This run uses the ASAP7 PDK with modified .lib files. The gates' delay, capacitance and power values were changed, so the results differ from those of the original ASAP7. The other PDK files (.lef, .gds, wire RC) are unchanged.

### src/rtl/bf_uart_port_pkg.sv
// Shared types and defaults for the brainfuck_uP UART port bridge.
//   ser_state_t : state encoding used by both the RX and TX serialisers
//   byte_t      : one CPU/UART data byte
package bf_uart_port_pkg;

  localparam int unsigned BYTE_W                = 8;
  localparam int unsigned DEFAULT_CLKS_PER_BIT  = 104;
  localparam int unsigned DEFAULT_TX_FIFO_DEPTH = 4;

  typedef logic [BYTE_W-1:0] byte_t;

  typedef enum logic [1:0] {
    ST_IDLE  = 2'd0,
    ST_START = 2'd1,
    ST_DATA  = 2'd2,
    ST_STOP  = 2'd3
  } ser_state_t;

endpackage

### src/rtl/bf_byte_fifo.sv
// Small byte FIFO queuing CPU '.' writes ahead of the UART transmitter.
// Ports:
//   clk, rst_n  : clock, asynchronous active-low reset
//   push, din   : write request and data (dropped when full unless popping)
//   pop, dout   : read request; dout is combinational from the read pointer
//   empty, full : occupancy flags
module bf_byte_fifo
  import bf_uart_port_pkg::*;
#(
  parameter int unsigned DEPTH = DEFAULT_TX_FIFO_DEPTH
) (
  input  logic  clk,
  input  logic  rst_n,
  input  logic  push,
  input  byte_t din,
  input  logic  pop,
  output byte_t dout,
  output logic  empty,
  output logic  full
);

  localparam int unsigned AW = $clog2(DEPTH);
  localparam int unsigned PW = AW + 1;

  logic [PW-1:0] wp;
  logic [PW-1:0] rp;
  byte_t         mem [DEPTH];
  logic          push_ok;
  logic          pop_ok;

  // Extra pointer MSB distinguishes full from empty when the low bits match.
  assign empty   = (wp == rp);
  assign full    = (wp[AW] != rp[AW]) && (wp[AW-1:0] == rp[AW-1:0]);
  assign pop_ok  = pop & ~empty;
  assign push_ok = push & (~full | pop_ok);
  assign dout    = mem[rp[AW-1:0]];

  // Pointer registers
  always_ff @(posedge clk or negedge rst_n) begin
    if (!rst_n) begin
      wp <= '0;
      rp <= '0;
    end else begin
      if (push_ok) wp <= wp + PW'(1);
      if (pop_ok)  rp <= rp + PW'(1);
    end
  end

  // Storage; a simultaneous pop has already read the old entry through dout.
  always_ff @(posedge clk) begin
    if (push_ok) mem[wp[AW-1:0]] <= din;
  end

endmodule

### src/rtl/bf_uart_port.sv
// Port bridge between the brainfuck_uP I/O strobes and an 8N1 UART.
// Ports:
//   bfup_clk, reset : clock, asynchronous active-low reset
//   outPort, portWR : CPU output byte and active-low write strobe (queued for TX)
//   portRD          : active-low read strobe; its rising edge consumes inPort
//   inPort, incoming: received byte and its unread flag
//   uart_rx, uart_tx: serial in (asynchronous) / serial out, both idle high
//   tx_busy         : FIFO non-empty or a frame in flight
//   rx_overrun, framing_err, tx_overflow : single-cycle error pulses
module bf_uart_port
  import bf_uart_port_pkg::*;
#(
  parameter int unsigned CLKS_PER_BIT  = DEFAULT_CLKS_PER_BIT,
  parameter int unsigned TX_FIFO_DEPTH = DEFAULT_TX_FIFO_DEPTH
) (
  input  logic       bfup_clk,
  input  logic       reset,
  input  logic [7:0] outPort,
  input  logic       portWR,
  input  logic       portRD,
  output logic [7:0] inPort,
  output logic       incoming,
  input  logic       uart_rx,
  output logic       uart_tx,
  output logic       tx_busy,
  output logic       rx_overrun,
  output logic       framing_err,
  output logic       tx_overflow
);

  localparam int unsigned TW = $clog2(CLKS_PER_BIT);
  localparam int unsigned IW = $clog2(BYTE_W);
  localparam logic [TW-1:0] T_HALF = TW'(CLKS_PER_BIT / 2);
  localparam logic [TW-1:0] T_LAST = TW'(CLKS_PER_BIT - 1);
  localparam logic [IW-1:0] I_LAST = IW'(BYTE_W - 1);

  logic          wr_q, rd_q, wr_evt, rd_done, slot_free;
  logic          rx_meta, rxs;

  ser_state_t    rx_state, rx_state_n;
  logic [TW-1:0] rx_tmr, rx_tmr_n;
  logic [IW-1:0] rx_idx, rx_idx_n;
  byte_t         rx_shr, rx_shr_n;
  logic          rx_done, rx_done_n, ferr_n;

  ser_state_t    tx_state, tx_state_n;
  logic [TW-1:0] tx_tmr, tx_tmr_n;
  logic [IW-1:0] tx_idx, tx_idx_n;
  byte_t         tx_shr, tx_shr_n;
  logic          tx_line_n, tx_pop_c;

  byte_t         fifo_dout;
  logic          fifo_empty, fifo_full, fifo_push;

  assign wr_evt    = wr_q & ~portWR;
  assign rd_done   = ~rd_q & portRD;
  assign slot_free = ~incoming | rd_done;
  assign fifo_push = wr_evt & (~fifo_full | tx_pop_c);
  assign tx_busy   = ~fifo_empty | (tx_state != ST_IDLE);

  bf_byte_fifo #(
    .DEPTH (TX_FIFO_DEPTH)
  ) u_tx_fifo (
    .clk   (bfup_clk),
    .rst_n (reset),
    .push  (fifo_push),
    .din   (outPort),
    .pop   (tx_pop_c),
    .dout  (fifo_dout),
    .empty (fifo_empty),
    .full  (fifo_full)
  );

  // RX next-state: start bit checked at mid-bit, then one sample per bit period.
  always_comb begin
    rx_state_n = rx_state;
    rx_tmr_n   = rx_tmr + TW'(1);
    rx_idx_n   = rx_idx;
    rx_shr_n   = rx_shr;
    rx_done_n  = 1'b0;
    ferr_n     = 1'b0;
    case (rx_state)
      ST_IDLE: begin
        rx_tmr_n = '0;
        if (!rxs) rx_state_n = ST_START;
      end
      ST_START: begin
        if (rx_tmr == T_HALF) begin
          rx_tmr_n   = '0;
          rx_idx_n   = '0;
          rx_state_n = rxs ? ST_IDLE : ST_DATA;
        end
      end
      ST_DATA: begin
        if (rx_tmr == T_LAST) begin
          rx_tmr_n = '0;
          rx_shr_n = {rxs, rx_shr[BYTE_W-1:1]};
          if (rx_idx == I_LAST) rx_state_n = ST_STOP;
          else                  rx_idx_n   = rx_idx + IW'(1);
        end
      end
      ST_STOP: begin
        if (rx_tmr == T_LAST) begin
          rx_tmr_n   = '0;
          rx_state_n = ST_IDLE;
          rx_done_n  = rxs;
          ferr_n     = ~rxs;
        end
      end
      default: rx_state_n = ST_IDLE;
    endcase
  end

  // TX next-state: the line value is computed one cycle ahead so uart_tx is a flop.
  always_comb begin
    tx_state_n = tx_state;
    tx_tmr_n   = tx_tmr + TW'(1);
    tx_idx_n   = tx_idx;
    tx_shr_n   = tx_shr;
    tx_line_n  = uart_tx;
    tx_pop_c   = 1'b0;
    case (tx_state)
      ST_IDLE: begin
        tx_tmr_n  = '0;
        tx_line_n = 1'b1;
        if (!fifo_empty) begin
          tx_pop_c   = 1'b1;
          tx_shr_n   = fifo_dout;
          tx_line_n  = 1'b0;
          tx_state_n = ST_START;
        end
      end
      ST_START: begin
        if (tx_tmr == T_LAST) begin
          tx_tmr_n   = '0;
          tx_idx_n   = '0;
          tx_line_n  = tx_shr[0];
          tx_state_n = ST_DATA;
        end
      end
      ST_DATA: begin
        if (tx_tmr == T_LAST) begin
          tx_tmr_n = '0;
          if (tx_idx == I_LAST) begin
            tx_line_n  = 1'b1;
            tx_state_n = ST_STOP;
          end else begin
            tx_shr_n  = tx_shr >> 1;
            tx_line_n = tx_shr[1];
            tx_idx_n  = tx_idx + IW'(1);
          end
        end
      end
      ST_STOP: begin
        if (tx_tmr == T_LAST) begin
          tx_tmr_n   = '0;
          tx_state_n = ST_IDLE;
        end
      end
      default: tx_state_n = ST_IDLE;
    endcase
  end

  // State, datapath and output registers
  always_ff @(posedge bfup_clk or negedge reset) begin
    if (!reset) begin
      wr_q        <= 1'b1;
      rd_q        <= 1'b1;
      rx_meta     <= 1'b1;
      rxs         <= 1'b1;
      rx_state    <= ST_IDLE;
      rx_tmr      <= '0;
      rx_idx      <= '0;
      rx_shr      <= '0;
      rx_done     <= 1'b0;
      tx_state    <= ST_IDLE;
      tx_tmr      <= '0;
      tx_idx      <= '0;
      tx_shr      <= '0;
      uart_tx     <= 1'b1;
      inPort      <= '0;
      incoming    <= 1'b0;
      rx_overrun  <= 1'b0;
      framing_err <= 1'b0;
      tx_overflow <= 1'b0;
    end else begin
      wr_q        <= portWR;
      rd_q        <= portRD;
      rx_meta     <= uart_rx;
      rxs         <= rx_meta;
      rx_state    <= rx_state_n;
      rx_tmr      <= rx_tmr_n;
      rx_idx      <= rx_idx_n;
      rx_shr      <= rx_shr_n;
      rx_done     <= rx_done_n;
      tx_state    <= tx_state_n;
      tx_tmr      <= tx_tmr_n;
      tx_idx      <= tx_idx_n;
      tx_shr      <= tx_shr_n;
      uart_tx     <= tx_line_n;
      framing_err <= ferr_n;
      rx_overrun  <= rx_done & ~slot_free;
      tx_overflow <= wr_evt & fifo_full & ~tx_pop_c;
      // A read completing in the delivery cycle frees the slot for the new byte.
      if (rx_done) begin
        if (slot_free) begin
          inPort   <= rx_shr;
          incoming <= 1'b1;
        end
      end else if (rd_done) begin
        incoming <= 1'b0;
      end
    end
  end

endmodule

### config.mk
export PLATFORM = asap7
export DESIGN_NAME = bf_uart_port
export DESIGN_NICKNAME = d
export VERILOG_FILES = /design/src/rtl/bf_uart_port_pkg.sv /design/src/rtl/bf_byte_fifo.sv /design/src/rtl/bf_uart_port.sv
export SDC_FILE = /design/constraint.sdc
export NUM_CORES = 1
export LEC_CHECK = 0
export BC_NLDM_LIB_FILES = /design/modified/asap7sc7p5t_AO_RVT_FF_nldm_211120.lib /design/modified/asap7sc7p5t_INVBUF_RVT_FF_nldm_220122.lib /design/modified/asap7sc7p5t_OA_RVT_FF_nldm_211120.lib /design/modified/asap7sc7p5t_SIMPLE_RVT_FF_nldm_211120.lib /design/modified/asap7sc7p5t_SEQ_RVT_FF_nldm_220123.lib
export BUFFER_PORTS_ARGS = -buffer_cell BUFx3_ASAP7_75t_R
export CORE_ASPECT_RATIO = 2
export CORE_UTILIZATION = 61
export CORNER = BC
export DETAILED_ROUTE_END_ITERATION = 12
export PLACE_DENSITY = 0.84
export SLEW_MARGIN = 20
export SYNTH_ARGS = -nofsm -noshare
export SYNTH_HDL_FRONTEND = slang
export SYNTH_SLANG_ARGS = --single-unit
### constraint.sdc
# times in ps, capacitances in fF
create_clock -name bfup_clk -period 280 [get_ports bfup_clk]
set_clock_uncertainty 15 [all_clocks]
set_input_delay 56 -clock bfup_clk [delete_from_list [all_inputs] [get_ports bfup_clk]]
set_output_delay 56 -clock bfup_clk [all_outputs]
set_load 0.5 [all_outputs]
### asap7_excerpts/config.mk
# Excerpt of asap7/config.mk
# A value set with ?= is a default, which the design's own settings replace.
export DONT_USE_CELLS          = *x1p*_ASAP7* *xp*_ASAP7*
export DONT_USE_CELLS          += SDF* ICG*
export IO_PLACER_H             ?= M4
export IO_PLACER_V             ?= M5
export MIN_ROUTING_LAYER       ?= M2
export MIN_CLK_ROUTING_LAYER   ?= M4
export MAX_ROUTING_LAYER       ?= M7
### asap7_excerpts/tech.lef
# Excerpt of asap7/lef/asap7_tech_1x_201209.lef
LAYER M2
  TYPE ROUTING ;
  DIRECTION HORIZONTAL ;
  WIDTH 0.018 ;
  PITCH 0.045 0.036 ;
END M2
LAYER M3
  TYPE ROUTING ;
  DIRECTION VERTICAL ;
  PITCH 0.036 ;
  WIDTH 0.018 ;
END M3
LAYER M4
  TYPE ROUTING ;
  DIRECTION HORIZONTAL ;
  PITCH 0.048 ;
  WIDTH 0.024 ;
END M4
LAYER M5
  TYPE ROUTING ;
  DIRECTION VERTICAL ;
  PITCH 0.048 ;
  WIDTH 0.024 ;
END M5
LAYER M6
  TYPE ROUTING ;
  DIRECTION HORIZONTAL ;
  PITCH 0.064 ;
  WIDTH 0.032 ;
END M6
LAYER M7
  TYPE ROUTING ;
  DIRECTION VERTICAL ;
  PITCH 0.064 ;
  WIDTH 0.032 ;
  TYPE ROUTING ;
  DIRECTION VERTICAL ;
END M7
# Excerpt of asap7/lef/asap7sc7p5t_28_R_1x_220121a.lef
SITE asap7sc7p5t
  CLASS CORE ;
  SIZE 0.054 BY 0.270 ;
END asap7sc7p5t
### asap7_excerpts/setRC.tcl
# Excerpt of asap7/setRC.tcl
# Resistance in kohm and capacitance in fF, per um of wire. Final timing uses extracted values instead.
set_layer_rc -layer M2 -resistance 4.62311E-02 -capacitance 1.84542E-01
set_layer_rc -layer M3 -resistance 3.63251E-02 -capacitance 1.53955E-01
set_layer_rc -layer M4 -resistance 2.03083E-02 -capacitance 1.89434E-01
set_layer_rc -layer M5 -resistance 1.93005E-02 -capacitance 1.71593E-01
set_layer_rc -layer M6 -resistance 1.18619E-02 -capacitance 1.76146E-01
set_layer_rc -layer M7 -resistance 1.25311E-02 -capacitance 1.47030E-01
set_wire_rc -signal -resistance 3.23151E-02 -capacitance 1.73323E-01
set_wire_rc -clock -resistance 5.13971E-02 -capacitance 1.44549E-01
### asap7_excerpts/modified/cells.lib
/* modified .lib: these are not the original PDK's values */
/* Excerpt of the modified library that the flow read. It holds, for a selection of cell families,
   the type with the most total area after synthesis of run 1. Some cells of the worst setup path
   after layout of run 1 are included. Some of that path's arcs have their delay table, with only
   the index points near the path's slews and loads. Where several tables fit an arc's edges, the
   slowest sets its delay; tables that set no delay on this path are left out. Further tables are
   examples, with their first few index points only. All files have the units and conditions of the
   first. Other cells, attributes and tables are omitted. */
/* /design/modified/asap7sc7p5t_AO_RVT_FF_nldm_211120.lib (modified) */
library (asap7sc7p5t_AO_RVT_FF_nldm_211120) {
  delay_model : table_lookup;
  capacitive_load_unit (1,ff);
  leakage_power_unit : "1pW";
  time_unit : "1ps";
  voltage_unit : "1V";
  nom_voltage : 0.77;
  lu_table_template (delay_template_7x7_x1) {
    variable_1 : input_net_transition;
    variable_2 : total_output_net_capacitance;
  }
  power_lut_template (power_template_7x7_x1) {
    variable_1 : input_transition_time;
    variable_2 : total_output_net_capacitance;
  }
  cell (AO21x1_ASAP7_75t_R) {
    area : 0.08748;
    leakage_power () {
      value : 121.382;
    }
    pin (Y) {
      direction : output;
      function : "(A1 * A2) + (B)";
      timing () {
        related_pin : "A1";
        timing_sense : positive_unate;
        timing_type : combinational;
        cell_rise (delay_template_7x7_x1) {
          index_1 ("5, 10");
          index_2 ("0.72, 1.44");
          values ( \
            "13.413, 15.8874", \
            "14.3681, 16.8465" \
          );
        }
      }
      internal_power () {
        related_pin : "B";
        when : "(!A1 * !A2)";
        rise_power (power_template_7x7_x1) {
          index_1 ("5, 10, 20");
          index_2 ("0.72, 1.44, 2.88");
          values ( \
            "0.0809659, 0.084775, 0.0880782", \
            "0.0770783, 0.0802126, 0.0836316", \
            "0.074802, 0.0776432, 0.0812539" \
          );
        }
      }
    }
    pin (A1) {
      direction : input;
      capacitance : 0.613808;
      rise_capacitance : 0.613808;
      fall_capacitance : 0.605481;
    }
    pin (A2) {
      direction : input;
      capacitance : 0.627831;
      rise_capacitance : 0.627831;
      fall_capacitance : 0.627661;
    }
    pin (B) {
      direction : input;
      capacitance : 0.628118;
      rise_capacitance : 0.62055;
      fall_capacitance : 0.628118;
    }
  }
}
/* /design/modified/asap7sc7p5t_INVBUF_RVT_FF_nldm_220122.lib (modified) */
library (asap7sc7p5t_INVBUF_RVT_FF_nldm_211120) {
  lu_table_template (delay_template_7x7_x1) {
    variable_1 : input_net_transition;
    variable_2 : total_output_net_capacitance;
  }
  cell (BUFx3_ASAP7_75t_R) {
    area : 0.08748;
    pin (Y) {
      direction : output;
      function : "A";
      timing () {
        related_pin : "A";
        timing_sense : positive_unate;
        timing_type : combinational;
        cell_rise (delay_template_7x7_x1) {
          index_1 ("20, 40");
          index_2 ("1.44, 2.88");
          values ( \
            "14.5595, 16.0954", \
            "17.8452, 19.4382" \
          );
        }
      }
    }
    pin (A) {
      direction : input;
      capacitance : 0.728189;
      rise_capacitance : 0.728034;
      fall_capacitance : 0.728189;
    }
  }
  cell (BUFx6f_ASAP7_75t_R) {
    area : 0.1458;
    leakage_power () {
      value : 461.846;
    }
    pin (Y) {
      direction : output;
      function : "A";
    }
    pin (A) {
      direction : input;
      capacitance : 1.39982;
      rise_capacitance : 1.39982;
      fall_capacitance : 1.3961;
    }
  }
  cell (INVx1_ASAP7_75t_R) {
    area : 0.04374;
    leakage_power () {
      value : 55.7737;
    }
    pin (Y) {
      direction : output;
      function : "!A";
      timing () {
        related_pin : "A";
        timing_sense : negative_unate;
        timing_type : combinational;
        cell_rise (delay_template_7x7_x1) {
          index_1 ("5, 10");
          index_2 ("0.72, 1.44");
          values ( \
            "8.08245, 11.1557", \
            "10.3825, 13.7727" \
          );
        }
      }
    }
    pin (A) {
      direction : input;
      capacitance : 0.793111;
      rise_capacitance : 0.793066;
      fall_capacitance : 0.793111;
    }
  }
}
/* /design/modified/asap7sc7p5t_OA_RVT_FF_nldm_211120.lib (modified) */
library (asap7sc7p5t_OA_RVT_FF_nldm_211120) {
  lu_table_template (delay_template_7x7_x1) {
    variable_1 : input_net_transition;
    variable_2 : total_output_net_capacitance;
  }
  cell (OA21x2_ASAP7_75t_R) {
    area : 0.10206;
    leakage_power () {
      value : 120.761;
    }
    pin (Y) {
      direction : output;
      function : "(A1 * B) + (A2 * B)";
      timing () {
        related_pin : "A1";
        timing_sense : positive_unate;
        timing_type : combinational;
        cell_rise (delay_template_7x7_x1) {
          index_1 ("5, 10, 20");
          index_2 ("1.44, 2.88, 5.76");
          values ( \
            "19.8829, 23.1, 28.6104", \
            "21.7408, 24.9586, 30.4648", \
            "25.3028, 28.4875, 33.9825" \
          );
        }
      }
    }
    pin (A1) {
      direction : input;
      capacitance : 0.785313;
      rise_capacitance : 0.774852;
      fall_capacitance : 0.785313;
    }
    pin (A2) {
      direction : input;
      capacitance : 0.823582;
      rise_capacitance : 0.823582;
      fall_capacitance : 0.823495;
    }
    pin (B) {
      direction : input;
      capacitance : 0.808128;
      rise_capacitance : 0.808128;
      fall_capacitance : 0.79915;
    }
  }
}
/* /design/modified/asap7sc7p5t_SIMPLE_RVT_FF_nldm_211120.lib (modified) */
library (asap7sc7p5t_SIMPLE_RVT_FF_nldm_250407) {
  lu_table_template (delay_template_7x7) {
    variable_1 : input_net_transition;
    variable_2 : total_output_net_capacitance;
  }
  power_lut_template (power_template_7x7) {
    variable_1 : input_transition_time;
    variable_2 : total_output_net_capacitance;
  }
  cell (AND3x1_ASAP7_75t_R) {
    area : 0.08748;
    cell_leakage_power : 65.1271;
    leakage_power () {
      value : 65.1271;
    }
    pin (Y) {
      direction : output;
      function : "(A * B * C)";
    }
    pin (A) {
      direction : input;
      capacitance : 0.666388;
      rise_capacitance : 0.66547;
      fall_capacitance : 0.666388;
    }
    pin (B) {
      direction : input;
      capacitance : 0.624696;
      rise_capacitance : 0.624696;
      fall_capacitance : 0.613302;
    }
    pin (C) {
      direction : input;
      capacitance : 0.658325;
      rise_capacitance : 0.658325;
      fall_capacitance : 0.646148;
    }
  }
  cell (AND3x4_ASAP7_75t_R) {
    area : 0.20412;
    pin (Y) {
      direction : output;
      function : "(A * B * C)";
      timing () {
        related_pin : "C";
        timing_sense : positive_unate;
        timing_type : combinational;
        cell_fall (delay_template_7x7) {
          index_1 ("10, 20, 40");
          index_2 ("2.88, 5.76, 11.52");
          values ( \
            "31.7765, 35.4777, 41.5704", \
            "36.7973, 40.5024, 46.5812", \
            "46.1563, 49.9121, 56.0433" \
          );
        }
      }
    }
    pin (A) {
      direction : input;
      capacitance : 1.10697;
      rise_capacitance : 1.10489;
      fall_capacitance : 1.10697;
    }
    pin (B) {
      direction : input;
      capacitance : 1.06152;
      rise_capacitance : 1.06152;
      fall_capacitance : 1.0286;
    }
    pin (C) {
      direction : input;
      capacitance : 1.09771;
      rise_capacitance : 1.09771;
      fall_capacitance : 1.06366;
    }
  }
  cell (MAJx2_ASAP7_75t_R) {
    area : 0.13122;
    cell_leakage_power : 184.012;
    leakage_power () {
      value : 184.012;
    }
    pin (Y) {
      direction : output;
      function : "(A * B) + (A * C) + (B * C)";
      timing () {
        related_pin : "A";
        timing_sense : positive_unate;
        timing_type : combinational;
        cell_rise (delay_template_7x7) {
          index_1 ("5, 10, 20");
          index_2 ("1.44, 2.88");
          values ( \
            "17.2482, 19.9167", \
            "18.7472, 21.4116", \
            "21.7126, 24.3691" \
          );
        }
      }
    }
    pin (A) {
      direction : input;
      capacitance : 0.679892;
      rise_capacitance : 0.679892;
      fall_capacitance : 0.679576;
    }
    pin (B) {
      direction : input;
      capacitance : 1.28822;
      rise_capacitance : 1.27684;
      fall_capacitance : 1.28822;
    }
    pin (C) {
      direction : input;
      capacitance : 1.10937;
      rise_capacitance : 1.10675;
      fall_capacitance : 1.10937;
    }
  }
  cell (NAND2x1_ASAP7_75t_R) {
    area : 0.08748;
    cell_leakage_power : 117.567;
    leakage_power () {
      value : 117.567;
    }
    pin (Y) {
      direction : output;
      function : "(!A) + (!B)";
      internal_power () {
        related_pin : "B";
        rise_power (power_template_7x7) {
          index_1 ("5, 10");
          index_2 ("0.72, 1.44");
          values ( \
            "0.137266, 0.150076", \
            "0.125194, 0.136309" \
          );
        }
      }
    }
    pin (A) {
      direction : input;
      capacitance : 1.13293;
      rise_capacitance : 1.13293;
      fall_capacitance : 1.09758;
    }
    pin (B) {
      direction : input;
      capacitance : 1.13458;
      rise_capacitance : 1.13289;
      fall_capacitance : 1.13458;
    }
  }
  cell (NAND2x2_ASAP7_75t_R) {
    area : 0.1458;
    pin (Y) {
      direction : output;
      function : "(!A) + (!B)";
      timing () {
        related_pin : "B";
        timing_sense : negative_unate;
        timing_type : combinational;
        cell_rise (delay_template_7x7) {
          index_1 ("10, 20");
          index_2 ("1.44, 2.88, 5.76");
          values ( \
            "8.55681, 10.8453, 15.1756", \
            "10.9839, 14.002, 18.8114" \
          );
        }
      }
    }
    pin (A) {
      direction : input;
      capacitance : 2.20404;
      rise_capacitance : 2.20404;
      fall_capacitance : 2.138;
    }
    pin (B) {
      direction : input;
      capacitance : 2.33285;
      rise_capacitance : 2.32885;
      fall_capacitance : 2.33285;
    }
  }
  cell (NOR2x1_ASAP7_75t_R) {
    area : 0.08748;
    cell_leakage_power : 54.13;
    leakage_power () {
      value : 54.13;
    }
    pin (Y) {
      direction : output;
      function : "(!A * !B)";
      timing () {
        related_pin : "A";
        timing_sense : negative_unate;
        timing_type : combinational;
        cell_rise (delay_template_7x7) {
          index_1 ("5, 10, 20");
          index_2 ("0.72, 1.44");
          values ( \
            "7.20765, 9.21438", \
            "8.5023, 10.5731", \
            "10.1702, 12.6392" \
          );
        }
      }
    }
    pin (A) {
      direction : input;
      capacitance : 1.3618;
      rise_capacitance : 1.31594;
      fall_capacitance : 1.3618;
    }
    pin (B) {
      direction : input;
      capacitance : 1.38024;
      rise_capacitance : 1.38024;
      fall_capacitance : 1.37779;
    }
  }
  cell (OR3x1_ASAP7_75t_R) {
    area : 0.08748;
    cell_leakage_power : 120.131;
    leakage_power () {
      value : 120.131;
    }
    pin (Y) {
      direction : output;
      function : "(A) + (B) + (C)";
      timing () {
        related_pin : "A";
        timing_sense : positive_unate;
        timing_type : combinational;
        cell_rise (delay_template_7x7) {
          index_1 ("5, 10");
          index_2 ("0.72, 1.44, 2.88");
          values ( \
            "8.68741, 10.4975, 13.8902", \
            "9.91121, 11.7236, 15.1229" \
          );
        }
      }
    }
    pin (A) {
      direction : input;
      capacitance : 0.653695;
      rise_capacitance : 0.653695;
      fall_capacitance : 0.652467;
    }
    pin (B) {
      direction : input;
      capacitance : 0.613187;
      rise_capacitance : 0.60146;
      fall_capacitance : 0.613187;
    }
    pin (C) {
      direction : input;
      capacitance : 0.646268;
      rise_capacitance : 0.633163;
      fall_capacitance : 0.646268;
    }
  }
  cell (TIEHIx1_ASAP7_75t_R) {
    area : 0.04374;
    cell_leakage_power : 1.1416;
    leakage_power () {
      value : 1.1416;
    }
    pin (H) {
      direction : output;
      function : "1";
    }
  }
  cell (XNOR2x1_ASAP7_75t_R) {
    area : 0.17496;
    pin (Y) {
      direction : output;
      function : "(A * B) + (!A * !B)";
      timing () {
        related_pin : "B";
        timing_sense : positive_unate;
        timing_type : combinational;
        when : "A";
        cell_fall (delay_template_7x7) {
          index_1 ("20, 40, 80");
          index_2 ("0.72, 1.44, 2.88, 5.76");
          values ( \
            "22.1538, 24.355, 28.3745, 35.9567", \
            "27.557, 29.8263, 33.8891, 41.5145", \
            "35.0695, 37.4399, 41.5959, 49.2133" \
          );
        }
      }
    }
    pin (A) {
      direction : input;
      capacitance : 1.98384;
      rise_capacitance : 1.93116;
      fall_capacitance : 1.98384;
    }
    pin (B) {
      direction : input;
      capacitance : 2.0051;
      rise_capacitance : 1.98824;
      fall_capacitance : 2.0051;
    }
  }
  cell (XNOR2x2_ASAP7_75t_R) {
    area : 0.16038;
    cell_leakage_power : 140.472;
    leakage_power () {
      value : 140.472;
    }
    pin (Y) {
      direction : output;
      function : "(A * B) + (!A * !B)";
    }
    pin (A) {
      direction : input;
      capacitance : 1.27704;
      rise_capacitance : 1.26948;
      fall_capacitance : 1.27704;
    }
    pin (B) {
      direction : input;
      capacitance : 1.19692;
      rise_capacitance : 1.19692;
      fall_capacitance : 1.0835;
    }
  }
}
/* /design/modified/asap7sc7p5t_SEQ_RVT_FF_nldm_220123.lib (modified) */
library (asap7sc7p5t_SEQ_RVT_FF_nldm_220123) {
  lu_table_template (delay_template_7x7) {
    variable_1 : input_net_transition;
    variable_2 : total_output_net_capacitance;
  }
  power_lut_template (passive_power_template_7x1) {
    variable_1 : input_transition_time;
  }
  cell (DFFASRHQNx1_ASAP7_75t_R) {
    area : 0.37908;
    leakage_power () {
      value : 234.525;
    }
    pin (QN) {
      direction : output;
      function : "IQN";
      timing () {
        related_pin : "CLK";
        timing_sense : non_unate;
        timing_type : rising_edge;
        cell_fall (delay_template_7x7) {
          index_1 ("10, 20, 40");
          index_2 ("1.44, 2.88, 5.76");
          values ( \
            "47.435, 54.5728, 65.4551", \
            "50.5945, 57.742, 68.6249", \
            "55.2804, 62.4175, 73.3092" \
          );
        }
      }
    }
    pin (CLK) {
      direction : input;
      capacitance : 0.664161;
      rise_capacitance : 0.664161;
      fall_capacitance : 0.663905;
      internal_power () {
        when : "(!D * !RESETN * !SETN * !QN)";
        rise_power (passive_power_template_7x1) {
          index_1 ("5, 10");
          values ( \
            "0.270945, 0.267025" \
          );
        }
      }
    }
    pin (D) {
      direction : input;
      capacitance : 0.822926;
      rise_capacitance : 0.822926;
      fall_capacitance : 0.819075;
    }
    pin (RESETN) {
      direction : input;
      capacitance : 1.05984;
      rise_capacitance : 1.05984;
      fall_capacitance : 1.0564;
    }
    pin (SETN) {
      direction : input;
      capacitance : 1.53709;
      rise_capacitance : 1.53399;
      fall_capacitance : 1.53709;
    }
    ff (IQN,IQNN) {
      clear : "!SETN";
      clocked_on : "CLK";
      next_state : "!D";
      preset : "!RESETN";
    }
  }
}
The following results are with the modified .lib, not the original.
Word level (Yosys, flattened, before mapping)
Memories as Yosys holds them, arrays and structs flattened.
Cells that the tools add are included.
- register bits: 64
- bits in writable memories: 32
- output and inout port bits: 14
- memories: 1
- memory list (memory ; depth ; width ; read ports ; clocked after memory_dff ; wr ports ; line ; RTL):
    u_tx_fifo.mem ; 4 ; 8 ; 1 ; 0 ; 1 ; bf_byte_fifo.sv:27 ; byte_t mem [DEPTH];
- add/sub/neg operators: 6
- eq/ne operators: 27
- multiplexer cells: 46
- bitwise gates (word level): 20
- reduce and logical (&&, ||, !) cells: 20
- operators by type and width (kind ; count):
    2-bit != test, second input constant ; 13
    8-bit 2-to-1 mux ; 3
    2-bit 2-to-1 mux ; 11
    7-bit 2-to-1 mux ; 3
    7-bit one-hot mux with 3 select lines ; 1
    3-bit 2-to-1 mux ; 6
    2-bit one-hot mux with 4 select lines ; 2
    8-bit one-hot mux with 2 select lines ; 1
    1-bit 2-to-1 mux ; 15
    7-bit by 1-bit adder with 7-bit output, second input constant ; 2
    7-bit equality test, second input constant ; 2
    7-bit one-hot mux with 2 select lines ; 1
    3-bit by 1-bit adder with 3-bit output, second input constant ; 4
    3-bit one-hot mux with 2 select lines ; 2
    4-bit AND reduction ; 3
    5-bit AND reduction ; 2
    2-bit nonzero test ; 5
    1-bit bitwise AND ; 8
    2-bit equality test, second input constant ; 4
    1-bit NOT ; 8
    7-bit by 6-bit equality test with 1-bit output, second input constant ; 1
    3-bit equality test, second input constant ; 2
    2-bit AND reduction ; 3
    2-bit by 1-bit equality test with 1-bit output, second input constant ; 2
    11 further kinds ; 15

Longest topological paths before layout
Gate-level depths: netlist of run 1.
- depth in word-level cells: 8
- mapped depth: 9
- mapped depth without buffers: 5

Hierarchy
From an unflattened synthesis of run 1, not the netlist that was laid out.
- cells, all modules: 512
- area, all modules: 70.728 um^2
- modules (own cells, without submodules) (module ; times used ; cells each ; area each (um^2) ; sequential area each (um^2)):
    bf_uart_port ; 1 ; 285 ; 42.501 ; 21.987
    bf_byte_fifo ; 1 ; 227 ; 28.227 ; 11.606

Least setup slack after synthesis of run 1
Ideal clock, no wire load.
- path kind: reg2reg
- start point: reg rx_tmr[0]
- end point: reg rx_shr[7]
- library setup time: 16.8 ps
- arrival time: 208.3 ps
- required time: 248.2 ps
- path slack: 39.8 ps
- stages on the path, launching flop included: 8
- clock period less this slack: 240.2 ps
- path through: DFFASRHQNx1 -> OR3x2 -> OR5x1 -> BUFx3 -> OR3x2 -> BUFx12f -> NAND2x2 -> OA21x2
- cells in the longest elaborated chain, start to end: 2
- ends and longest elaborated chain (element ; line ; RTL):
    start: declaration ; bf_uart_port.sv:41 ; logic [TW-1:0] rx_tmr, rx_tmr_n;
    start signal: assignment ; bf_uart_port.sv:192 ; rx_tmr <= rx_tmr_n;
    7-bit equality test ; bf_uart_port.sv:95 ; if (rx_tmr == T_LAST) begin
    2-bit AND reduction (no source line) ; n/a ;
    end signal: assignment ; bf_uart_port.sv:194 ; rx_shr <= rx_shr_n;
    end: declaration ; bf_uart_port.sv:43 ; byte_t rx_shr, rx_shr_n;
No other way between the ends.
A chain may end at the register's enable or synchronous reset.

Worst setup path in the final report of run 1
- start point: reg u_tx_fifo.rp[2]
- end point: out tx_busy
- cells in the longest elaborated chain, start to end: 3
- ends and longest elaborated chain (element ; line ; RTL):
    start: declaration ; bf_byte_fifo.sv:26 ; logic [PW-1:0] rp;
    start signal: assignment ; bf_byte_fifo.sv:45 ; if (pop_ok) rp <= rp + PW'(1);
    3-bit equality test ; bf_byte_fifo.sv:32 ; assign empty = (wp == rp);
    1-bit NOT ; bf_uart_port.sv:59 ; assign tx_busy = ~fifo_empty | (tx_state != ST_IDLE);
    1-bit OR ; bf_uart_port.sv:59 ;
    end: declaration ; bf_uart_port.sv:25 ; output logic tx_busy,
No other way between the ends.

The excerpt's cells in the synthesized netlist of run 1
- cells by type (cell type ; count ; total area (um^2)):
    DFFASRHQNx1 ; 64 ; 24.261
    NAND2x1 ; 45 ; 3.937
    AO21x1 ; 44 ; 3.849
    AND3x1 ; 28 ; 2.449
    INVx1 ; 52 ; 2.274
    OR3x1 ; 23 ; 2.012
    OA21x2 ; 19 ; 1.939
    NOR2x1 ; 21 ; 1.837
    BUFx6f ; 6 ; 0.875
    XNOR2x2 ; 5 ; 0.802
    NAND2x2 ; 4 ; 0.583
    BUFx3 ; 5 ; 0.437
    XNOR2x1 ; 1 ; 0.175
    MAJx2 ; 1 ; 0.131
    TIEHIx1 ; 1 ; 0.044
    other types (23) ; 157 ; 23.299
    total ; 476 ; 68.905

Cell delays on the worst setup path of the routed design of run 1
With extracted wires. A load is pins plus wire; the timer also models wire resistance, so a delay can differ from the table's value at that load.
- path kind: reg2out
- launch clock arrival: 46.8 ps
- arc by arc (cell type ; timing arc ; edges ; input wire delay (ps) ; input slew (ps) ; load (fF) ; cell delay (ps) ; arrival at the output (ps)):
    DFFASRHQNx1 ; CLK->QN ; rise->fall ; 0.0 ; 21.8 ; 3.18 ; 59.1 ; 106.0
    XNOR2x1 ; B->Y ; fall->fall ; 0.4 ; 32.8 ; 1.99 ; 29.3 ; 135.7
    AND3x4 ; C->Y ; fall->fall ; 0.1 ; 21.6 ; 3.98 ; 38.9 ; 174.7
    NAND2x2 ; B->Y ; fall->rise ; 0.2 ; 15.1 ; 4.13 ; 14.3 ; 189.3
    BUFx3 ; A->Y ; rise->rise ; 0.3 ; 22.9 ; 0.70 ; 14.2 ; 203.9
- arrival time: 203.9 ps
- required time: 209.0 ps
- path slack: 5.1 ps

The following results are with the modified .lib, not the original.
==> reports/results.txt, run 1 <==
Final Wtd Congestion = 0.559
Clock Power Share = 26.8%
Crit Path Max Fanout = 3
WL M2 = 368 um
CTS Buf Count = 9
Synthesized instance count = 476
Initial Util = 62.3%
Fin util = 71.7%
Die area = 162 um2
Pwr dens = 14900 mW/mm2
Worst setup path endpoint = tx_busy
Register share of total power = 45.1%
Ys flop type = DFFASRHQNx1
Reg2reg setup slack = 35 ps
Fin worst setup slack = 5.08 ps
Pre-CTS setup slack = 39.0 ps
DR WL/cell = 1.62 um
Smallest hold slack = 4.98 ps
Sw Ratio = 40.5%
ANT cells = 0
RR Endpoint = tx_shr[5]$_DFFE_PN0P_
Critical Path RT = 209 ps
Comb pwr share = 28.1%
Endpoints failing hold = 0
Post-synthesis async set-or-reset flop share = 66.7%
Tightest Pin Transition = 142 ps
Internal Power = 0.000702 W
Detailed Routing Iterations Pass 1 = 4
Maxcap violations = 0
Total gr overflow = 0
Nets = 600
Worst setup SP type = flip-flop
Dominant cells by area after synthesis = DFFASRHQNx1 35%, DFFHQNx1 14%, NAND2x1 5.7%, AO21x1 5.6%, AOI21x1 4.1%
Post-DP HPWL = 860 um
Slew Viols, Final = 0
Final setup violating endpoints = 0
Via count = 4442
Core ar. = 111 um2
CTS clk-pin slew, worst paths = 23 ps
Vias in the first global route = 4377
Routed wire length = 1140 um
Arr. time, crit path = 204 ps
Fmax = 3.64 GHz
TritonCTS clock tree = built
Net switching power = 0.000478 W
#FFs+latches synth = 96
Total power = 0.00118 W
Yosys top cell by area = DFFASRHQNx1
Chip height = 17.0 um
TNS Setup = 0 ps
GRT Overall Usage = 9.22%
Cell Area, Synth = 68.9 um2
Crit Path Class = flip-flop to output pin
Status = complete, no violations
Largest net degree at the start of global routing = 44
Distinct cells, synth = 38
Syn avg cell area = 0.145 um2
Clock root buffer = BUFx4
Min Clock Period, post-route = 275 ps
R2R cell count = 6
Critical Path End Type = output pin
CP startpoint = u_tx_fifo.rp[2]$_DFFE_PN0P_
Iteration-0 DRC Markers = 70
M3 Wirelength = 674 um
Longest Clk Path Bufs = 2
Worst skew pair latency = 48 ps
Row count = 55
CTS Sinks = 96
Worst vdd ir = 3390 uV
First-pass GRT wire length = 1940 um
Hold Crit Class = input pin to flip-flop
R2r startpoint = tx_tmr[0]$_DFF_PN0_
Ys Warns = 1
Num ports = 27
Share of cells above drive strength 1 = 26.4%
M4 WL post-DR = 73 um
Slew HR = 55.7%
Buffers on Ports = 26
Top sig layer = M5
Share of the synthesized area in the top cell type = 35.2%
Via density = 6.33
Period utilisation layout = 98.2%
H-tree levels = 3
DRC Markers = 0
Leakage = 61.2 nW
P&R area growth vs syn = 15.2%
Horiz. Die Dim = 9.52 um
DRT antenna net count = 0
Post-synthesis sequential area ratio = 48.8%
[area by class of cell]
type,count,area (um2)
Timing Repair Buffer,62,5.38
Inverter,55,2.46
Clock inverter,6,0.467
Clock buffer,10,1.36
Fill cell,564,31.3
Multi-Input combinational cell,299,30.1
Sequential cell,96,33.6
Tie cell,64,2.80
Tap cell,110,3.21
[per-stage QoR]
step / cell area (um2) / instances
2_1_floorplan: 71.7 / 539
3_3_place_gp: 76.2 / 671
3_5_place_dp: 76.2 / 671
4_1_cts: 78.9 / 698
5_1_grt: 79.4 / 702
6_report: 79.4 / 702
[kinds of logic (layout without fill, tap and decap cells)]
kind of cell,after synthesis,after routing,synth area share (%)
and+or+nand+nor,168,168,22.6
AOI/OAI and AO/OA,119,119,18.2
DFF,96,96,48.8
buffers and inverters,80,133,7.64
xor gates and xnor gates,11,11,2.58
adders and majority gates,1,1,0.190
other,1,64,0.0635
[metal layers]
layer / global-route usage [%] / vias up
M1: - / 1745
M5: 2.45 / 0
M2: 16.8 / 2494
M6: 0 / 0
M4: 2.55 / 19
M7: 0 / -
M3: 22.4 / 184
[sequential cells by signal (all words and copies together) (netlist names)]
name,count
wr_q,1
tx_shr,8
rxs,1
inPort,8
uart_tx,1
rx_shr,8
u_tx_fifo.mem,32
tx_state,2
rx_overrun,1
u_tx_fifo.rp,3
rx_done,1
rx_idx,3
u_tx_fifo.wp,3
rx_meta,1
rd_q,1
incoming,1
tx_idx,3
tx_tmr,7
tx_overflow,1
rx_tmr,7
framing_err,1
rx_state,2
[cell usage in the layout (no fill, tap or decap), drive strengths merged]
cell       instances
BUF               72
DFFASRHQN         64
TIEHI             64
INV               61
NAND2             49
AO21              44
DFFHQN            32
AND3              30
OR3               25
AOI21             24
NOR2              21
OA21              19
AND2              18
OA211             15
OAI21             13
OR4               11
AND4               7
XNOR2              6
XOR2               5
OR2                3
OR5                2
NOR3               2
AOI211             1
OA31               1
AO221              1
MAJ                1
AO22               1
[critical path, stage by stage, from the launching register on]
cell         delay (ps)
DFFASRHQNx1          59
XNOR2x1              29
AND3x4               39
NAND2x2              14
BUFx3                14
[worst min path at each step]
| stage | from | cells past startpoint | endpoint |
|---|---|---|---|
| 3_3_place_gp | rx_meta$_DFF_PN1_ | 1 | rxs$_DFF_PN1_ |
| 4_1_cts | outPort[2] | 2 | u_tx_fifo.mem[1][2]$_DFFE_PP_ |
| 3_5_place_dp | rx_meta$_DFF_PN1_ | 1 | rxs$_DFF_PN1_ |
| 2_1_floorplan | reset | 0 | rd_q$_DFF_PN1_ |
| 6_report | outPort[2] | 2 | u_tx_fifo.mem[1][2]$_DFFE_PP_ |
| 5_1_grt | outPort[0] | 2 | u_tx_fifo.mem[1][0]$_DFFE_PP_ |
[synthesized netlist by cell type, drive strengths merged, types with 6 or more instances]
cell type   n
DFFASRHQN  64
INV        55
NAND2      49
AO21       44
DFFHQN     32
AND3       30
BUF        25
OR3        25
AOI21      24
NOR2       21
OA21       19
AND2       18
OA211      15
OAI21      13
OR4        11
AND4        7
XNOR2       6
[power by group through the flow]
stage          Sequential [W]  Combinational [W]  Clock [W]
6_report             0.000533           0.000332   0.000316
3_5_place_dp         0.000553           0.000302          0
5_1_grt              0.000538           0.000347   0.000332
4_1_cts              0.000534           0.000322   0.000318
2_1_floorplan        0.000545           0.000261          0
3_3_place_gp         0.000552           0.000298          0
[what timing repair did]
item	in CTS	in global routing
pin swaps	1	3
setup buffers	5	3
gates resized for setup	0	1
hold buffers	6	1
endpoints found under the hold margin	3	1
endpoints found under the setup margin	1	1
No activity file was read; power rests on OpenSTA's default activity.
==> inputs of run 2 (changes only) <==
CORE_UTILIZATION = 55   (was 61)
CTS_CLUSTER_DIAMETER = 50   (was not set)
PLACE_DENSITY = 0.81   (was 0.84)
SKIP_CTS_REPAIR_TIMING = 1   (was not set)
clock period = 235 ps   (was 280 ps; I/O delays follow)
The following results are with the modified .lib, not the original.
==> run 2 against run 1 <==
Compared with the run above:
- the flow now finishes with violations (setup timing)
- largest cell class unchanged
- global-route usage down 1.1 points
- clock-buffer cell count down 1
- final area up 5.4%
- routed wire length up 4.4%
- sequential cell count unchanged
- register-to-register slack worse by 40 ps
- combinational power up 26%
- clock power up 16%
- final cell count up 6.4%
==> reports/results.txt, run 2 (synthesized netlist as in run 1, its figures left out) <==
Fmax = 3.74 GHz
Slowest cell on crit path = DFFASRHQNx1
CP bufs+invs = 1
Routed wire length = 1190 um
Horiz. Die Dim = 9.91 um
RSZ-0062 raised after global routing = yes
ANT cells = 0
Sw Ratio = 42.0%
Worst setup SP type = flip-flop
CTS clk-pin slew, worst paths = 24 ps
P&R area growth vs syn = 21.4%
M4 WL post-DR = 73 um
Comb pwr share = 29.4%
Clock Power Share = 25.9%
Die area = 177 um2
Detailed Routing Iterations Pass 1 = 2
Pwr dens = 17000 mW/mm2
Post-DP HPWL = 856 um
Total gr overflow = 0
Endpoints failing hold = 0
Cell Chain, Critical Path = XNOR2x1, AND3x4, NAND2x2, BUFx3
Hold Crit Class = input pin to flip-flop
Via density = 6.15
Status = complete, but fails checks
Crit Path Class = flip-flop to output pin
Slew Viols, Final = 0
M3 Wirelength = 686 um
DR WL/cell = 1.59 um
Initial Util = 55.8%
TritonCTS clock tree = built
Crit-path max cell delay = 59 ps
Fin worst setup slack = -32.4 ps
Clock root buffer = BUFx4
First-pass GRT wire length = 1910 um
Vias in the first global route = 4350
Via count = 4593
Buffers on Ports = 26
Row count = 58
Violated checks = setup timing
Worst skew pair latency = 48 ps
Share of cells above drive strength 1 = 31.7%
Crit Path Max Fanout = 5
Tightest Pin Transition = 95.5 ps
Commonest non-fill, non-tap cell in the layout = BUFx3
H-tree levels = 3
DRC Markers = 0
Leakage = 70.0 nW
Final setup violating endpoints = 2
Cell family with most CP delay = flip-flops
Nets = 639
Largest net degree at the start of global routing = 37
Maxcap violations = 0
Critical Path End Type = output pin
Commonest cells after routing, fill and taps aside = 73 x BUFx3, 64 x DFFASRHQNx1, 64 x TIEHIx1
Arr. time, crit path = 205 ps
Min Clock Period, post-route = 267 ps
Final Wtd Congestion = 0.540
Largest register FFs = 32
Worst vdd ir = 5420 uV
Longest Clk Path Bufs = 2
CTS Buf Count = 9
Period utilisation layout = 114%
Core ar. = 123 um2
TNS Setup = -37.4 ps
Slew HR = 70.2%
CTS Sinks = 96
Critical Path RT = 173 ps
WL M2 = 401 um
Chip height = 17.8 um
DRT antenna net count = 0
Fin util = 67.8%
Num ports = 27
GRT Overall Usage = 8.17%
Register share of total power = 44.7%
Iteration-0 DRC Markers = 83
Internal Power = 0.000823 W
Net switching power = 0.000597 W
Fillers = 639
[run 2: worst register-to-register path, stage delays in order, from the launching register on]
cell	delay, ps
DFFASRHQNx1	59
XNOR2x1	36
AND3x4	39
BUFx3	15
BUFx6f	12
NOR2x2	9
AO21x1	18
AND2x2	23
[run 2: power by group through the flow]
stage | clock network (W) | registers (W) | logic, W
6_report | 0.000367 | 0.000635 | 0.000417
5_1_grt | 0.000390 | 0.000641 | 0.000437
4_1_cts | 0.000369 | 0.000635 | 0.000378
3_5_place_dp | 0 | 0.000650 | 0.000376
3_3_place_gp | 0 | 0.000648 | 0.000370
2_1_floorplan | 0 | 0.000650 | 0.000311
[run 2: layer usage]
metal | up-vias | global-route usage, % | part of all wire, %
M3 | 201 | 18.8 | 58
M6 | 0 | 0 | 0
M1 | 1823 | - | -
M5 | 0 | 2.70 | 2.2
M4 | 25 | 1.70 | 6.1
M2 | 2544 | 16.3 | 34
M7 | - | 0 | 0
[run 2: cell type report]
type / instances / area [um2] / share of cell area [%]
flip-flops and latches: 96 / 33.6 / 40.1
clock inverters: 7 / 1.11 / 1.32
clock buffers: 9 / 0.919 / 1.10
well taps: 116 / 3.38 / 4.04
multi-input cells: 299 / 30.3 / 36.2
tie cells: 64 / 2.80 / 3.35
inverters: 55 / 2.48 / 2.96
repair buffers: 101 / 9.08 / 10.9
[run 2: path summary, 6_finish.rpt]
kind,start,end,slack [ps],cells past startpoint
setup / recovery,u_tx_fifo.wp[2]$_DFFE_PN0P_,tx_busy,-32,4
hold / removal,portWR,wr_q$_DFF_PN1_,3,3
setup reg to reg,u_tx_fifo.wp[2]$_DFFE_PN0P_,u_tx_fifo.rp[1]$_DFFE_PN0P_,-5,7
hold reg to reg,rx_meta$_DFF_PN1_,rxs$_DFF_PN1_,25,1
max in group asynchronous,reset,u_tx_fifo.rp[0]$_DFFE_PN0P_,136,4
min in group asynchronous,reset,inPort[6]$_DFFE_PN0P_,7,3
[run 2: stage by stage]
step / area, um2 / power, W / cells / hold slack, ps / setup slack (ps)
2_1_floorplan: 71.7 / 0.000961 / 539 / 2.86 / 0.0114
3_3_place_gp: 78.4 / 0.00102 / 696 / 24.9 / 7.01
3_5_place_dp: 78.4 / 0.00103 / 696 / 26.3 / 2.35
4_1_cts: 80.5 / 0.00138 / 712 / -23.5 / -49.1
5_1_grt: 83.7 / 0.00147 / 747 / 1.62 / -38.2
6_report: 83.7 / 0.00142 / 747 / 2.76 / -32.4
==> inputs of run 3 (changes only) <==
ABC_AREA = 1   (was not set)
CORE_UTILIZATION = 56   (was 55)
PLACE_DENSITY = 0.82   (was 0.81)
The following results are with the modified .lib, not the original.
==> run 3 against run 2 <==
Compared with the run above:
- utilization up 0.47 points
- highest routed layer unchanged
- area after synthesis rose by 7.9%
- register-to-register slack better by 8 ps
- clock power down 5%
- the flow still finishes with violations (setup timing)
- non-clock buffer count down 3
==> reports/results.txt, run 3 <==
Status = complete, but fails checks
Violated checks = setup timing
Initial Util = 56.7%
Slew HR = 69.9%
Fmax = 3.84 GHz
H-tree levels = 3
Tightest Pin Transition = 96.2 ps
GRT Overall Usage = 8.08%
#FFs+latches synth = 96
R2r startpoint = rx_tmr[4]$_DFF_PN0_
RSZ-0062 raised after global routing = yes
TritonCTS clock tree = built
Fin worst setup slack = -25.2 ps
Critical Path RT = 173 ps
Count leader, synth = NAND2x1
Final Wtd Congestion = 0.535
Share of the synthesized area in the top cell type = 32.6%
Critical Path End Type = output pin
Post-synthesis sequential area ratio = 45.2%
R2R cell count = 7
Placed cell count = 747
Fin util = 68.2%
Dominant cells by area after synthesis = DFFASRHQNx1 33%, DFFHQNx1 13%, NAND2x1 9.4%, NOR2x1 7.2%, AOI21x1 6.4%
Top cells by count, synth = 80 x NAND2x1, 64 x DFFASRHQNx1, 62 x INVx1
Via density = 5.94
Largest net degree at the start of global routing = 36
CTS clk-pin slew, worst paths = 23 ps
Commonest non-fill, non-tap cell in the layout = NAND2x1
CTS Buf Count = 9
Reg2reg setup slack = 3 ps
Commonest cells after routing, fill and taps aside = 77 x NAND2x1, 73 x BUFx3, 64 x DFFASRHQNx1, 64 x TIEHIx1, 58 x NOR2x1
DRT antenna net count = 0
Detailed Routing Iterations Pass 1 = 3
Min Clock Period, post-route = 260 ps
Clock root buffer = BUFx4
Total gr overflow = 0
Synthesized instance count = 514
Crit Path Class = flip-flop to output pin
DR WL/cell = 1.51 um
Cell Area, Synth = 74.4 um2
Endpoints failing hold = 0
Num ports = 27
Yosys top cell by area = DFFASRHQNx1
Die area = 186 um2
Core ar. = 131 um2
Chip height = 18.3 um
Nets = 680
Fin area = 89.6 um2
Buffers on Ports = 26
Ys flop type = DFFASRHQNx1
Arr. time, crit path = 198 ps
Final setup violating endpoints = 1
Period utilisation layout = 111%
Share of cells above drive strength 1 = 29.3%
Via count = 4701
Post-Layout Cell Count = 792
Iteration-0 DRC Markers = 80
DRC Markers = 0
Vias in the first global route = 4489
Ys Warns = 1
Worst setup SP type = flip-flop
Syn avg cell area = 0.145 um2
Pwr dens = 17000 mW/mm2
Post-synthesis async set-or-reset flop share = 66.7%
Worst vdd ir = 5560 uV
Hold Crit Class = input pin to async pin
RR Endpoint = rx_shr[5]$_DFFE_PN0P_
CTS Sinks = 96
P&R area growth vs syn = 20.4%
Distinct cells, synth = 35
Maxcap violations = 0
First-pass GRT wire length = 1990 um
Largest register FFs = 32
ANT cells = 0
Crit Path Max Fanout = 3
Placed inst area = 85.4 um2
Slew Viols, Final = 0
Routed wire length = 1200 um
Row count = 60
Leakage = 74.5 nW
Horiz. Die Dim = 10.1 um
Post-DP HPWL = 868 um
Worst skew pair latency = 48 ps
Longest Clk Path Bufs = 2
Fillers = 671
[run 3: area by class of cell]
class / count / area [um2] / area share [%]
Timing Repair Buffer: 98 / 8.79 / 9.82
Clock buffer: 10 / 0.991 / 1.11
Clock inverter: 6 / 0.525 / 0.586
Multi-Input combinational cell: 331 / 36.2 / 40.4
Tap cell: 120 / 3.50 / 3.91
Sequential cell: 96 / 33.6 / 37.5
Inverter: 67 / 3.16 / 3.53
Tie cell: 64 / 2.80 / 3.13
[run 3: per-layer routing]
metal  vias to the layer above  GRT usage (%)  wire length [um]
M1                        1921              -                 -
M2                        2597           18.2               452
M3                         162           17.3               657
M4                          21           1.64                65
M5                           0           2.21                23
M6                           0              0                 0
M7                           -              0                 0
[run 3: how the worst max path moves through the flow]
stage,startpoint,end
after floorplan,tx_state[0]$_DFFE_PN0P_,u_tx_fifo.mem[3][5]$_DFFE_PP_
after global placement,tx_state[1]$_DFFE_PN0P_,tx_idx[1]$_DFFE_PN0P_
after detailed placement,tx_state[1]$_DFFE_PN0P_,tx_idx[1]$_DFFE_PN0P_
after CTS,u_tx_fifo.rp[2]$_DFFE_PN0P_,tx_busy
after global routing,u_tx_fifo.rp[1]$_DFFE_PN0P_,tx_busy
final,u_tx_fifo.rp[2]$_DFFE_PN0P_,tx_busy
[run 3: cells by family (layout without fill, tap and decap cells)]
group	Yosys count	count (layout)	share of synthesized area (%)
compound gates	115	115	20.5
xor+xnor	9	9	1.96
simple gates	207	207	25.8
other cells	1	64	0.0588
flops	96	96	45.2
buf+inv	86	181	6.59
[run 3: where the power goes]
part,leakage (nW),switching [W],total [W],internal [W]
Clock,1.96,0.000266,0.000350,0.0000833
Combinational,57.8,0.000357,0.000519,0.000162
Sequential,14.7,0.0000961,0.000658,0.000562
[run 3: worst max-delay path, stage by stage, from the launching register on]
cell         delay (ps)
DFFASRHQNx1          57
NAND2x1              24
NAND2x2              15
INVx2                13
NOR2x1               14
NAND2x1              15
BUFx3                13
[run 3: through the flow]
| step | setup WS [ps] | hold slack (ps) | setup TNS [ps] | power, W |
|---|---|---|---|---|
| finish | -25.2 | 0.737 | -25.2 | 0.00153 |
| global route | -35.8 | 0.156 | -39.3 | 0.00158 |
| CTS | -42.1 | -22.0 | -54.4 | 0.00151 |
| detailed placement | -1.89 | 26.5 | -1.89 | 0.00117 |
| global placement | -0.0786 | 24.9 | -0.0786 | 0.00116 |
| floorplan | -11.1 | 2.86 | -63.9 | 0.00109 |
